[src/rtl/synth_pkg.sv]
// Shared constants and helpers for the polyphonic PWM synth.
// Note table, waveform encoding and mixer width calculation.
// Pure declarations; no logic lives here.
package synth_pkg;

  // Phase increments for one octave of C major (equal temperament), C4 = 24'h00_4000.
  localparam logic [23:0] INC [8] = '{
    24'h00_4000,  // C
    24'h00_47D6,  // D
    24'h00_50A2,  // E
    24'h00_556E,  // F
    24'h00_5FE4,  // G
    24'h00_6BA2,  // A
    24'h00_78D1,  // B
    24'h00_8000   // C'
  };

  // sw[4:3] waveform select.
  typedef enum logic [1:0] {
    WF_SQUARE = 2'd0,
    WF_SAW    = 2'd1,
    WF_TRI    = 2'd2,
    WF_PULSE  = 2'd3
  } wave_t;

  // Width of an unsigned sum of nvoices products of a 4-bit wave and an env_w envelope.
  function automatic int mix_w(input int nvoices, input int env_w);
    return 4 + env_w + $clog2(nvoices);
  endfunction

endpackage

[src/rtl/synth_voice.sv]
// One synth voice: phase accumulator, waveform decode, attack/release envelope, product.
// Latency: acc/env update on the tick edge; smp is combinational from those registers.
// Backpressure: none; advances only on tick/env_tick strobes from the top.
module synth_voice
  import synth_pkg::*;
#(
  parameter int IDX   = 0,
  parameter int ACC_W = 24,
  parameter int ENV_W = 4
) (
  input  logic             clk,
  input  logic             rst,
  input  logic             tick,
  input  logic             env_tick,
  input  logic             key,
  input  logic [2:0]       oct,
  input  wave_t            wf,
  output logic             active,
  output logic [ENV_W+3:0] smp
);

  localparam logic [ACC_W-1:0] INC_I   = ACC_W'(INC[IDX]);
  localparam logic [ENV_W-1:0] ENV_MAX = '1;

  logic [ACC_W-1:0] acc;
  logic [ENV_W-1:0] env;
  logic [ENV_W-1:0] env_nxt;
  logic [3:0]       ph;
  logic [3:0]       wv;

  // Envelope step: one up or down per env tick, saturating at both ends.
  always_comb begin
    env_nxt = env;
    if (env_tick) begin
      if (key) begin
        if (env != ENV_MAX) env_nxt = env + 1'b1;
      end else if (env != '0) begin
        env_nxt = env - 1'b1;
      end
    end
  end

  // Phase accumulator (wraps silently) and envelope/active registers.
  always_ff @(posedge clk) begin
    if (rst) begin
      acc    <= '0;
      env    <= '0;
      active <= 1'b0;
    end else begin
      if (tick) acc <= acc + (INC_I << oct);
      env    <= env_nxt;
      active <= (env_nxt != '0);
    end
  end

  // Waveform decode from the top four phase bits, then scale by envelope.
  always_comb begin
    ph = acc[ACC_W-1 -: 4];
    case (wf)
      WF_SQUARE: wv = ph[3] ? 4'hF : 4'h0;
      WF_SAW:    wv = ph;
      WF_TRI:    wv = ph[3] ? {~ph[2:0], 1'b0} : {ph[2:0], 1'b0};
      default:   wv = (ph[3:2] == 2'b11) ? 4'hF : 4'h0;
    endcase
    smp = {{ENV_W{1'b0}}, wv} * {4'b0000, env};
  end

endmodule

[src/rtl/synth_poly_pwm.sv]
// Polyphonic PWM synth top: tick counters, voice array, mixer(s), PWM output stage.
// Optional stereo spread is compiled in with `define SYNTH_STEREO_EN.
// Latency: duty latches at each sample period wrap; pwm pins are registered (+1 clock).
// Backpressure: none; free-running, outputs a new sample every 2^PWM_W clocks.
module synth_poly_pwm
  import synth_pkg::*;
#(
  parameter int NVOICES = 5,
  parameter int NSW     = 8,
  parameter int ACC_W   = 24,
  parameter int PWM_W   = 8,
  parameter int ENV_W   = 4,
  parameter int ENV_DIV = 64
) (
  input  logic               clk,
  input  logic               rst,
  input  logic [NSW-1:0]     sw,
  input  logic [NVOICES-1:0] note_en,
  output logic               pwm_l,
  output logic               pwm_r,
  output logic               sample_tick,
  output logic [NVOICES-1:0] active
);

  localparam int SMP_W = 4 + ENV_W;
  localparam int MIX_W = mix_w(NVOICES, ENV_W);
  localparam int DIV_W = (ENV_DIV > 1) ? $clog2(ENV_DIV) : 1;
  localparam logic [DIV_W-1:0] DIV_LAST = DIV_W'(ENV_DIV - 1);
  localparam logic [PWM_W-1:0] CNT_MAX  = '1;

  logic [PWM_W-1:0] cnt;
  logic [PWM_W-1:0] duty_l;
  logic [DIV_W-1:0] div_cnt;
  logic             env_tick;
  logic [1:0]       gain;
  logic [SMP_W-1:0] smp [NVOICES];
  logic [MIX_W-1:0] sum_all;
  logic [MIX_W-1:0] mix_l;
  logic             unused_sw;

`ifdef SYNTH_STEREO_EN
  logic [PWM_W-1:0] duty_r;
  logic [MIX_W-1:0] sum_even;
  logic [MIX_W-1:0] sum_odd;
  logic [MIX_W-1:0] mix_r;
`endif

  // Switch bits above the defined controls carry no meaning.
  assign unused_sw   = ^sw[NSW-1:7];
  assign gain        = sw[6:5];
  assign sample_tick = (cnt == CNT_MAX);
  assign env_tick    = sample_tick && (div_cnt == DIV_LAST);

  // Gain shift (gain 3 = no shift, gain 0 = >>3) then clamp to full-scale duty.
  function automatic logic [PWM_W-1:0] scale_sat(input logic [MIX_W-1:0] s,
                                                  input logic [1:0]       g);
    logic [MIX_W-1:0] sh;
    sh = s >> (2'd3 - g);
    if (sh > MIX_W'(CNT_MAX)) return CNT_MAX;
    return PWM_W'(sh);
  endfunction

  for (genvar g = 0; g < NVOICES; g++) begin : g_voice
    synth_voice #(
      .IDX   (g),
      .ACC_W (ACC_W),
      .ENV_W (ENV_W)
    ) u_voice (
      .clk      (clk),
      .rst      (rst),
      .tick     (sample_tick),
      .env_tick (env_tick),
      .key      (note_en[g]),
      .oct      (sw[2:0]),
      .wf       (wave_t'(sw[4:3])),
      .active   (active[g]),
      .smp      (smp[g])
    );
  end

  // Unsigned voice sums; widths leave headroom so no sum can overflow.
  always_comb begin
    sum_all = '0;
`ifdef SYNTH_STEREO_EN
    sum_even = '0;
    sum_odd  = '0;
`endif
    for (int i = 0; i < NVOICES; i++) begin
      sum_all = sum_all + MIX_W'(smp[i]);
`ifdef SYNTH_STEREO_EN
      if (i % 2 == 0) sum_even = sum_even + MIX_W'(smp[i]);
      else            sum_odd  = sum_odd  + MIX_W'(smp[i]);
`endif
    end
`ifdef SYNTH_STEREO_EN
    mix_l = sw[7] ? sum_even : sum_all;
    mix_r = sw[7] ? sum_odd  : sum_all;
`else
    mix_l = sum_all;
`endif
  end

  // Free-running period counter, envelope divider and per-period duty latch.
  always_ff @(posedge clk) begin
    if (rst) begin
      cnt     <= '0;
      div_cnt <= '0;
      duty_l  <= '0;
`ifdef SYNTH_STEREO_EN
      duty_r  <= '0;
`endif
    end else begin
      cnt <= cnt + 1'b1;
      if (sample_tick) begin
        duty_l  <= scale_sat(mix_l, gain);
`ifdef SYNTH_STEREO_EN
        duty_r  <= scale_sat(mix_r, gain);
`endif
        div_cnt <= (div_cnt == DIV_LAST) ? '0 : div_cnt + 1'b1;
      end
    end
  end

  // Registered PWM comparators; the mono right pin trails the left pin by one clock.
  always_ff @(posedge clk) begin
    if (rst) begin
      pwm_l <= 1'b0;
      pwm_r <= 1'b0;
    end else begin
      pwm_l <= (cnt < duty_l);
`ifdef SYNTH_STEREO_EN
      pwm_r <= sw[7] ? (cnt < duty_r) : (cnt < duty_l);
`else
      pwm_r <= pwm_l;
`endif
    end
  end

endmodule

[config.mk]
export PLATFORM = ihp-sg13g2
export DESIGN_NAME = synth_poly_pwm
export DESIGN_NICKNAME = d
export VERILOG_FILES = /design/src/rtl/synth_pkg.sv /design/src/rtl/synth_voice.sv /design/src/rtl/synth_poly_pwm.sv
export SDC_FILE = /design/constraint.sdc
export NUM_CORES = 1
export LEC_CHECK = 0
export BUFFER_PORTS_ARGS = -buffer_cell sg13g2_buf_4
export CAP_MARGIN = 20
export CORE_UTILIZATION = 35
export CTS_CLUSTER_SIZE = 8
export DETAILED_ROUTE_END_ITERATION = 8
export PLACE_DENSITY = 0.45
export SYNTH_ARGS = -nofsm -noshare
export SYNTH_HDL_FRONTEND = slang
export SYNTH_HIERARCHICAL = 1
export SYNTH_SLANG_ARGS = --single-unit
[constraint.sdc]
create_clock -name clk -period 11.5 [get_ports clk]
set_input_delay 1.15 -clock clk [delete_from_list [all_inputs] [get_ports clk]]
set_output_delay 1.15 -clock clk [all_outputs]
set_load 0.005 [all_outputs]
==> key figures, run 1 <==
Run status
  – Status: finished, violations left
  – Failing checks: fanout limit

Power and ir drop
  – Pwr Density: 44.3 nW/um^2
  – Internal: 1370 uW
  – Clock power frac: 50.4%
  – Sw frac: 19.2%
  – P_leak: 3.93 uW
  – Max VDD drop: 0.00108 V
  – Seq pwr share: 41.8%
  – Comb power frac: 7.8%
  – Tot Pwr: 1710 uW
  – P_sw: 328 uW

Layout
  – Area Growth Syn to Fin: 8.30%
  – Antenna cells: 0
  – Final Instance Count excl. Fillers: 3269
  – Nets@finish: 3276
  – Share of layout cells above drive strength 1: 3.12%

STA
  – Final setup margin: 5.65 ns
  – Final Skew: 0.00782 ns
  – Fin. Hold Viols: 0
  – Worst slew pin tran: 0.618 ns
  – Tmin final: 5.85 ns
  – Final slew viol count: 0
  – Relative slew margins: 75.4%
  – Unrepaired setup endpoints after global routing: false
  – Fmax: 0.171 GHz
  – Fin crit share: 50.9%
  – Final setup vio count: 0
  – Total negative slack: 0 ns
  – Max-fanout violation count: 1

Detailed routing
  – Routed Antenna Nets: 0
  – Metal3 Routed Length: 36.9 mm
  – Starting DRC count in detailed routing: 1277
  – Vias per std cell: 6.41
  – Routed WL per cell: 24.6 um
  – Pre-antenna DRT Iters: 5
  – Metal4 routed WL: 1.89 mm
  – Vias after detailed routing: 21000
  – Post-Route WL: 80.5 mm
  – DRC violations left: 0
  – WL Metal2: 41.7 mm

Global route
  – Metal4 Usage GRT: 0.0337%
  – Global-route wire length before repair: 129 mm
  – Global-route track usage on Metal2: 20.0%
  – Metal3 Use GR: 13.8%
  – Largest net degree at the start of global routing: 17
  – Initial antenna violation count: 0
  – GRT Util Overall: 8.31%
  – Grt ovf: 0
  – Vias in the first global route: 20500
  – Gr busiest metal: Metal2

Worst setup path
  – Crit Path Class: in -> reg
  – CP max FO: 8
  – Worst Setup Start Kind: primary input
  – Crit-path slowest cell: a221oi_1
  – Critical Path RT: 11.66 ns
  – Crit end category: register
  – WP data arrival: 6.01 ns
  – CP bufs+invs: 6
  – CP peak stage delay: 0.34 ns
  – CP top delay family: compound AO/OA/AOI/OAI gates

Synthesis
  – Flop and latch count out of synthesis: 150
  – Register area share after synthesis: 20.7%
  – Netlist cell types: 42
  – YS warnings: 8
  – Mapped Cells: 3056
  – Synth Area per Inst: 11.6 um^2
  – Synth Cell Area: 35600 um^2

Worst hold path
  – Min-delay worst type: reg -> reg

Clock network
  – CTS Buf Count: 49
  – Clk root buf: buf_16
  – H-tree lvl count: 5
  – Clock-pin slew of the registers on the worst-case setup and hold paths: 0.02 ns
  – Setup Buffers After CTS: 0
  – TritonCTS clock tree: built
  – Post_cts resized: 0
  – Max Buffers Root-to-Sink: 3
  – Clk Latency, worst-skew pair: 0.31 ns
  – Hold_buf cts: 0
  – CTS sink cnt: 150

Place
  – DP HPWL: 63.6 mm
  – Final GP Congestion: 0.454
  – Placed cell count: 3210
  – Dpl ws: 5.34 ns
  – # port buffers: 21

Floorplan
  – Die X: 354 um
  – Tap Cells: 0
  – Starting density of the core: 35.6%
  – Die Y: 354 um
  – Die area: 125000 um^2
  – Placeable Area: 99800 um^2
  – Top Ports: 23
  – FP Rows: 83

Job
  – MaxCap Viol Count: 0
synthesized netlist by cell type, drive strengths merged:
cell	instances	area, um^2
o21ai	328	2980
buf	267	2530
nor3	101	967
nand2	285	2080
or4	18	261
xor2	54	784
a21o	73	929
dfrbpq	150	7350
inv	151	824
and4	14	203
nand4	50	544
nand3	149	1350
nor4	38	446
tiehi	6	43.5
mux2	49	889
or3	23	294
a21oi	224	2050
and3	30	381
a221oi	94	1360
nor2b	82	758
xnor2	167	2420
nand3b	24	305
mux4	4	152
nor2	385	2820
and2	76	689
or2	49	445
a22oi	98	1060
nand2b	67	624
per-stage QoR:
stage                     hold WS (ns)  util, %  area, um^2
final                            0.274     38.6       38500
after global routing             0.284     38.6       38500
after CTS                        0.277     38.6       38500
after detailed placement         0.270     36.3       36200
after global placement           0.266     36.3       36200
after floorplan                  0.265        -       36600
layout by cell type, fill, tap and decap left out, types with 2 or more instances in the layout:
cell type / Yosys / routed
nor2_1: 379 / 379
o21ai_1: 328 / 328
nand2_1: 283 / 283
buf_1: 195 / 256
a21oi_1: 220 / 220
xnor2_1: 167 / 167
inv_1: 150 / 160
dfrbpq_1: 150 / 150
tiehi: 6 / 150
nand3_1: 149 / 149
a22oi_1: 98 / 98
a221oi_1: 94 / 94
nor3_1: 94 / 94
nor2b_1: 78 / 78
and2_1: 76 / 76
a21o_1: 72 / 72
nand2b_1: 64 / 64
xor2_1: 54 / 54
nand4_1: 50 / 50
mux2_1: 49 / 49
or2_1: 49 / 49
buf_16: 5 / 49
nor4_1: 35 / 35
and3_1: 30 / 30
nand3b_1: 24 / 24
or3_1: 22 / 22
buf_4: 15 / 21
or4_1: 18 / 18
and4_1: 14 / 14
nor3_2: 7 / 7
nor2_2: 6 / 6
mux4_1: 4 / 4
a21oi_2: 4 / 4
nor2b_2: 4 / 4
nor4_2: 3 / 3
nand2b_2: 3 / 3
nand2_2: 2 / 2
routing by layer:
metal / part of all wire (%) / vias up
Metal4: 2.3 / 2
Metal3: 46 / 431
Metal5: 0.038 / -
Metal1: - / 11000
Metal2: 52 / 9551
path summary, 6_finish.rpt:
path	from	endpoint	slack [ns]	cells after the start
worst max-delay path	sw[4]	duty_l[5]$_SDFFE_PP0P_	5.65	29
worst min-delay path	pwm_l$_SDFF_PP0_	pwm_r$_SDFF_PP0_	0.27	1
worst max register to register	g_voice[3].u_voice/acc[23]$_SDFFE_PP0P_	duty_l[5]$_SDFFE_PP0P_	6.73	24
worst min register to register	pwm_l$_SDFF_PP0_	pwm_r$_SDFF_PP0_	0.27	1
cell type report:
type	instances	area (um^2)
repair buffers	277	2160
clock buffers	49	2220
inverters	151	824
tie cells	150	1090
fillers	6719	61300
clock inverters	10	54.4
flip-flops and latches	150	7350
multi-input cells	2482	24800
cells by family (layout without fill, tap and decap cells):
logic type             count (synthesis)  count (layout)  synth area share, %
AND/OR/NAND/NOR                     1391            1391                 34.2
AO/OA/AOI/OAI                        817             817                 23.6
buffers and inverters                418             487                 9.45
XOR/XNOR                             221             221                 9.02
flip-flops                           150             150                 20.7
multiplexers                          53              53                 2.93
other                                  6             150                0.122
sequential cells by signal, indices dropped and copies added (netlist names):
name,count
g_voice.u_voice/env,20
div_cnt,6
pwm_l,1
g_voice.u_voice/active,5
cnt,8
pwm_r,1
duty_l,8
g_voice.u_voice/acc,101
power groups by stage:
stage	clock network, uW	logic [uW]	registers [uW]
after CTS	874	132	713
after floorplan	0	104	716
after global routing	901	148	713
final	860	133	713
after global placement	0	131	718
after detailed placement	0	131	718
No activity file was read; power rests on OpenSTA's default activity.
==> run 2, diff against run 1 <==
==> constraint.sdc (replaced) <==
create_clock -name clk -period 5.75 [get_ports clk]
set_input_delay 0.575 -clock clk [delete_from_list [all_inputs] [get_ports clk]]
set_output_delay 0.575 -clock clk [all_outputs]
set_load 0.005 [all_outputs]
==> run 2 against run 1 <==
Net effect: the flow still finishes with violations (fanout limit); sequential power rose by 100%; wire length rose by 0.18%; critical path depth fell by 2; die area did not move; register-to-register slack got worse by 5.6 ns; critical endpoint unchanged; combinational power rose by 99%; largest cell class unchanged; clock-buffer cell count did not move; final area barely moved.
==> key figures, run 2 (same netlist as run 1, synthesis figures left out) <==
STA
  – Final slew viol count: 0 (unchanged)
  – Final setup vio count: 0 (unchanged)
  – Tmin final: 4.85 ns
  – Max-fanout violation count: 1 (unchanged)
  – Fin crit share: 84.4%
  – Fin. Hold Viols: 0 (unchanged)
  – Hold WS: 0.270 ns (was 0.274 ns)
  – Final setup margin: 0.899 ns (was 5.65 ns)
  – Worst slew pin tran: 0.566 ns (was 0.618 ns)
  – Fmax: 0.206 GHz
  – Unrepaired setup endpoints after global routing: false (unchanged)
  – Final Skew: 0.00938 ns (was 0.00782 ns)
  – Total negative slack: 0 ns (unchanged)
  – Relative slew margins: 77.4% (was 75.4%)

Floorplan
  – Starting density of the core: 35.6% (unchanged)
  – Die X: 354 um (unchanged)
  – Tap Cells: 0 (unchanged)
  – FP Rows: 83 (unchanged)
  – Die Y: 354 um (unchanged)
  – Die area: 125000 um^2 (unchanged)
  – Top Ports: 23 (unchanged)
  – Placeable Area: 99800 um^2 (unchanged)

Power and ir drop
  – P_leak: 3.94 uW (was 3.93 uW)
  – Pwr Density: 89.0 nW/um^2 (was 44.3 nW/um^2)
  – Comb power frac: 7.7% (was 7.8%)
  – Max VDD drop: 0.00199 V (was 0.00108 V)
  – Seq pwr share: 41.6% (was 41.8%)
  – P_sw: 676 uW (was 328 uW)
  – Clock power frac: 50.7% (was 50.4%)
  – Internal: 2750 uW (was 1370 uW)
  – Tot Pwr: 3430 uW (was 1710 uW)
  – Sw frac: 19.7% (was 19.2%)

Clock network
  – Post_cts resized: 0 (unchanged)
  – Clk Latency, worst-skew pair: 0.32 ns (was 0.31 ns)
  – Clk root buf: buf_16 (unchanged)
  – Hold_buf cts: 0 (unchanged)
  – Max Buffers Root-to-Sink: 3 (unchanged)
  – Setup Buffers After CTS: 0 (unchanged)
  – H-tree lvl count: 5 (unchanged)
  – TritonCTS clock tree: built (unchanged)
  – Clock-pin slew of the registers on the worst-case setup and hold paths: 0.02 ns (about the same)
  – CTS Buf Count: 49 (unchanged)
  – CTS sink cnt: 150 (unchanged)

Worst setup path
  – Crit-path slowest cell: a221oi_1 (unchanged)
  – CP max FO: 8 (unchanged)
  – Crit Path Class: in -> reg (unchanged)
  – Critical Path Most Common Cell: xnor2_1
  – Critical Path RT: 5.93 ns (was 11.66 ns)
  – WP data arrival: 5.03 ns (was 6.01 ns)
  – Crit end category: register (unchanged)
  – Worst Setup Start Kind: primary input (unchanged)
  – CP peak stage delay: 0.33 ns (was 0.34 ns)

Detailed routing
  – Routed WL per cell: 24.7 um (was 24.6 um)
  – DRC violations left: 0 (unchanged)
  – Metal4 routed WL: 2.91 mm (was 1.89 mm)
  – Metal3 Routed Length: 36.5 mm (was 36.9 mm)
  – Pre-antenna DRT Iters: 5 (unchanged)
  – Vias per std cell: 6.43 (was 6.41)
  – Post-Route WL: 80.7 mm (was 80.5 mm)
  – WL Metal2: 41.2 mm (was 41.7 mm)
  – Routed Antenna Nets: 0 (unchanged)
  – Vias after detailed routing: 21100 (was 21000)
  – Starting DRC count in detailed routing: 1277 (unchanged)

Layout
  – Most common cell after layout, fill and taps aside: nor2_1 (unchanged)
  – Area Growth Syn to Fin: 8.39% (was 8.30%)
  – Max reg flops: 101 (unchanged)
  – Commonest non-fill, non-tap cells in the layout: nor2_1, o21ai_1, nand2_1, buf_1, a21oi_1 (unchanged)
  – Share of layout cells above drive strength 1: 3.15% (was 3.12%)
  – Antenna cells: 0 (unchanged)
  – Largest regs: g_voice.u_voice/acc x101, g_voice.u_voice/env x20 (unchanged)
  – Design area: 38500 um^2 (about the same)
  – # fillers: 6674 (was 6719)
  – Nets@finish: 3280 (was 3276)
  – Biggest register: g_voice.u_voice/acc (unchanged)

Run status
  – Failing checks: fanout limit (unchanged)
  – Status: finished, violations left (unchanged)

Global route
  – GRT Util Overall: 8.43% (was 8.31%)
  – Grt ovf: 0 (unchanged)
  – Initial antenna violation count: 0 (unchanged)
  – Vias in the first global route: 20700 (was 20500)
  – Metal4 Usage GRT: 0.242% (was 0.0337%)
  – Metal3 Use GR: 13.8% (about the same)
  – Gr busiest metal: Metal2 (unchanged)
  – Global-route track usage on Metal2: 20.3% (was 20.0%)
  – Global-route wire length before repair: 130 mm (was 129 mm)
  – Largest net degree at the start of global routing: 17 (unchanged)

Place
  – Dpl ws: 0.556 ns (was 5.34 ns)
  – # port buffers: 21 (unchanged)
  – Area of placed instances: 36300 um^2 (was 36200 um^2)
  – Final GP Congestion: 0.457 (was 0.454)
  – DP HPWL: 63.6 mm (about the same)

Worst hold path
  – Min-delay worst type: reg -> reg (unchanged)

Job
  – MaxCap Viol Count: 0 (unchanged)
-- run 2: cell count changes in the layout (fill, tap and decap cells not counted), sizes merged --
| cell | delta |
|---|---|
| buf | +4 |
-- run 2: worst max-delay path: cells and delay by family --
| family | cells | cell delay, ns |
|---|---|---|
| compound gates | 9 | 1.46 |
| xor+xnor | 7 | 1.24 |
| buf+inv | 4 | 0.49 |
| mux | 2 | 0.43 |
| simple gates | 5 | 0.81 |
-- run 2: worst paths after layout --
check                                          startpoint                      to  slack, ns  depth (start not counted)
setup / recovery                                    sw[3]  duty_l[5]$_SDFFE_PP0P_       0.90                         27
hold / removal                           pwm_l$_SDFF_PP0_        pwm_r$_SDFF_PP0_       0.27                          1
setup reg to reg  g_voice[3].u_voice/acc[23]$_SDFFE_PP0P_  duty_l[5]$_SDFFE_PP0P_       1.14                         25
hold reg to reg                          pwm_l$_SDFF_PP0_        pwm_r$_SDFF_PP0_       0.27                          1
-- run 2: metrics by stage --
step	std cells	util [%]
detailed placement	3214	36.3
global route	3273	38.6
CTS	3273	38.6
floorplan	3200	-
global placement	3214	36.3
finish	3273	38.6
-- run 2: layout make-up --
type / count / area (um^2) / area share [%]
multi-input combinational: 2482 / 24800 / 64.4
clock inverter: 10 / 54.4 / 0.141
clock buffer: 49 / 2220 / 5.77
timing repair buffer: 281 / 2190 / 5.69
sequential: 150 / 7350 / 19.1
inverter: 151 / 824 / 2.14
tie: 150 / 1090 / 2.83
-- run 2: power by group through the flow --
stage	Clock, uW	Combinational [uW]	Sequential (uW)
after floorplan	0	209	1430
after global placement	0	261	1440
after detailed placement	0	262	1440
after CTS	1780	263	1430
after global routing	1830	298	1430
final	1740	265	1430
-- run 2: per-layer routing --
layer	up-vias	share of wire (%)
Metal1	11000	-
Metal2	9505	51
Metal3	548	45
Metal4	9	3.6
Metal5	-	0.067
==> run 3, diff against run 2 <==
==> constraint.sdc (replaced) <==
create_clock -name clk -period 4.6 [get_ports clk]
set_input_delay 0.46 -clock clk [delete_from_list [all_inputs] [get_ports clk]]
set_output_delay 0.46 -clock clk [all_outputs]
set_load 0.005 [all_outputs]
==> run 3 against run 2 <==
Net effect: the run still ends with fanout limit unresolved; non-clock buffer count increased by 65; sequential power increased by 24%; critical path depth increased by 3; cell count increased by 2.0%; register-to-register slack got worse by 0.71 ns; sequential share of layout area decreased by 0.26 points; via count increased by 1.6%; combinational power increased by 26%; clock-buffer cell count unchanged; setup slack got worse by 0.54 ns; largest cell class unchanged; largest power group unchanged; highest routed layer unchanged.
==> key figures, run 3 (same netlist as run 1, synthesis figures left out) <==
Run status
  – Status: finished, violations left (unchanged)
  – Failing checks: fanout limit (unchanged)

Layout
  – # fillers: 6655 (was 6674)
  – Antenna cells: 0 (unchanged)
  – Most common cell after layout, fill and taps aside: nor2_1 (unchanged)
  – Biggest register: g_voice.u_voice/acc (unchanged)
  – Nets@finish: 3345 (was 3280)
  – Max reg flops: 101 (unchanged)
  – Area Growth Syn to Fin: 9.87% (was 8.39%)
  – Share of layout cells above drive strength 1: 3.59% (was 3.15%)
  – Largest regs: g_voice.u_voice/acc x101, g_voice.u_voice/env x20 (unchanged)
  – Commonest non-fill, non-tap cells in the layout: nor2_1, o21ai_1, buf_1, nand2_1, a21oi_1 (was nor2_1, o21ai_1, nand2_1, buf_1, a21oi_1)

Worst hold path
  – Min-delay worst type: reg -> reg (unchanged)
  – Hold Crit Depth: 1 (unchanged)
  – Hold path start: pwm_l$_SDFF_PP0_ (unchanged)
  – Hold endpoint: pwm_r$_SDFF_PP0_ (unchanged)

STA
  – Fin. Hold Viols: 0 (unchanged)
  – Final setup vio count: 0 (unchanged)
  – Tmin final: 4.24 ns
  – Total negative slack: 0 ns (unchanged)
  – Hold WS: 0.274 ns (was 0.270 ns)
  – Fmax: 0.236 GHz
  – Final Skew: 0.0140 ns (was 0.00938 ns)
  – Final slew viol count: 0 (unchanged)
  – Max-fanout violation count: 1 (unchanged)
  – Relative slew margins: 80.8% (was 77.4%)
  – Fin crit share: 92.2%
  – Worst slew pin tran: 0.481 ns (was 0.566 ns)

Worst setup path
  – CP bufs+invs: 7 (was 4)
  – Crit Path Class: in -> reg (unchanged)
  – R2r setup slk: 0.43 ns (was 1.14 ns)
  – Critical Path RT: 4.77 ns (was 5.93 ns)
  – Worst Setup Start Kind: primary input (unchanged)
  – WP data arrival: 4.41 ns (was 5.03 ns)
  – CP top delay family: compound AO/OA/AOI/OAI gates (unchanged)
  – FF-to-FF Start: g_voice[2].u_voice/acc[23]$_SDFFE_PP0P_ (was g_voice[3].u_voice/acc[23]$_SDFFE_PP0P_)
  – CP peak stage delay: 0.23 ns (was 0.33 ns)
  – Crit end category: register (unchanged)
  – CP max FO: 8 (unchanged)
  – Crit-path slowest cell: xor2_1 (was a221oi_1)
  – Worst R2R End: duty_l[7]$_SDFFE_PP0P_ (was duty_l[5]$_SDFFE_PP0P_)
  – R2R depth: 30 (was 25)

Detailed routing
  – Routed WL per cell: 24.3 um (was 24.7 um)
  – Vias after detailed routing: 21400 (was 21100)
  – Metal4 routed WL: 2.69 mm (was 2.91 mm)
  – Pre-antenna DRT Iters: 5 (unchanged)
  – WL Metal2: 40.9 mm (was 41.2 mm)
  – Routed Antenna Nets: 0 (unchanged)
  – Starting DRC count in detailed routing: 1355 (was 1277)
  – Metal3 Routed Length: 37.6 mm (was 36.5 mm)
  – DRC violations left: 0 (unchanged)
  – Post-Route WL: 81.2 mm (was 80.7 mm)
  – Vias per std cell: 6.41 (was 6.43)

Floorplan
  – Die area: 125000 um^2 (unchanged)
  – Die Y: 354 um (unchanged)
  – Top Ports: 23 (unchanged)
  – Tap Cells: 0 (unchanged)
  – Die X: 354 um (unchanged)
  – FP Rows: 83 (unchanged)
  – Starting density of the core: 35.6% (unchanged)
  – Placeable Area: 99800 um^2 (unchanged)

Clock network
  – TritonCTS clock tree: built (unchanged)
  – Clk root buf: buf_16 (unchanged)
  – CTS sink cnt: 150 (unchanged)
  – CTS Buf Count: 49 (unchanged)
  – Max Buffers Root-to-Sink: 3 (unchanged)
  – Hold_buf cts: 0 (unchanged)
  – Clk Latency, worst-skew pair: 0.31 ns (was 0.32 ns)
  – H-tree lvl count: 5 (unchanged)
  – Clock-pin slew of the registers on the worst-case setup and hold paths: 0.02 ns (about the same)

Job
  – MaxCap Viol Count: 0 (unchanged)

Global route
  – Initial antenna violation count: 0 (unchanged)
  – Vias in the first global route: 20800 (was 20700)
  – GRT Util Overall: 8.37% (was 8.43%)
  – Grt ovf: 0 (unchanged)
  – Global-route wire length before repair: 130 mm (about the same)
  – Largest net degree at the start of global routing: 17 (unchanged)

Power and ir drop
  – Pwr Density: 110 nW/um^2 (was 89.0 nW/um^2)
  – Max VDD drop: 0.00463 V (was 0.00199 V)
  – P_leak: 3.92 uW (was 3.94 uW)

Place
  – # port buffers: 21 (unchanged)
  – DP HPWL: 64.2 mm (was 63.6 mm)
  – Final GP Congestion: 0.473 (was 0.457)
-- run 3: cell count changes in the layout (fill, tap and decap cells not counted) --
cell and delta:
buf_1 +48, buf_8 +1, buf_2 +14, buf_4 +2
-- run 3: per-stage QoR --
step                      total power (uW)  cells  setup slack, ns  utilization, %  area, um^2
after floorplan                       2050   3200            0.485               -       36600
after global placement                2120   3272           0.0891            36.8       36700
after detailed placement              2130   3272          0.00401            36.8       36700
after CTS                             4330   3331            0.357            39.1       39000
after global routing                  4440   3338         -0.00616            39.1       39100
final                                 4290   3338            0.359            39.1       39100
-- run 3: metal layers --
metal	GRT usage (%)	share of wire (%)	vias up
Metal5	0	0.022	-
Metal3	14.0	46	522
Metal4	0.148	3.3	7
Metal2	19.9	50	9739
Metal1	-	-	11100
-- run 3: worst register-to-register path: cells and delay by family, from the launching register on --
family | cells | stage delay [ns]
AO/OA/AOI/OAI | 9 | 1.20
XOR/XNOR | 8 | 1.12
buffers and inverters | 5 | 0.66
flip-flops | 1 | 0.23
multiplexers | 1 | 0.13
AND/OR/NAND/NOR | 7 | 0.73
-- run 3: worst max path at each step --
| stage | slack [ns] | depth (start not counted) | endpoint | from |
|---|---|---|---|---|
| after floorplan | 0.48 | 28 | duty_l[5]$_SDFFE_PP0P_ | sw[3] |
| after global placement | 0.09 | 29 | duty_l[3]$_SDFFE_PP0P_ | sw[4] |
| after detailed placement | 0.004 | 27 | duty_l[3]$_SDFFE_PP0P_ | sw[4] |
| after CTS | 0.36 | 26 | duty_l[3]$_SDFFE_PP0P_ | g_voice[2].u_voice/acc[23]$_SDFFE_PP0P_ |
| after global routing | -0.006 | 29 | duty_l[7]$_SDFFE_PP0P_ | g_voice[2].u_voice/acc[23]$_SDFFE_PP0P_ |
| final | 0.36 | 30 | duty_l[7]$_SDFFE_PP0P_ | sw[4] |
-- run 3: what timing repair did --
item                                    in CTS  in global routing
setup buffers                                0                  7
endpoints found under the setup margin       0                  8
hold endpoints to repair                     0                  0
resized for setup                            0                  1
-- run 3: power breakdown --
part / internal [uW] / total (uW) / switching [uW]
clock: 1550 / 2170 / 616
combinational: 113 / 335 / 222
sequential: 1780 / 1780 / 5.68
-- run 3: layout make-up --
cell class	count	area (um^2)	share of cell area, %
clock inverter	10	54.4	0.139
tie	150	1090	2.79
clock buffer	49	2220	5.69
sequential	150	7350	18.8
timing repair buffer	346	2720	6.97
multi-input combinational	2482	24800	63.5
inverter	151	824	2.11
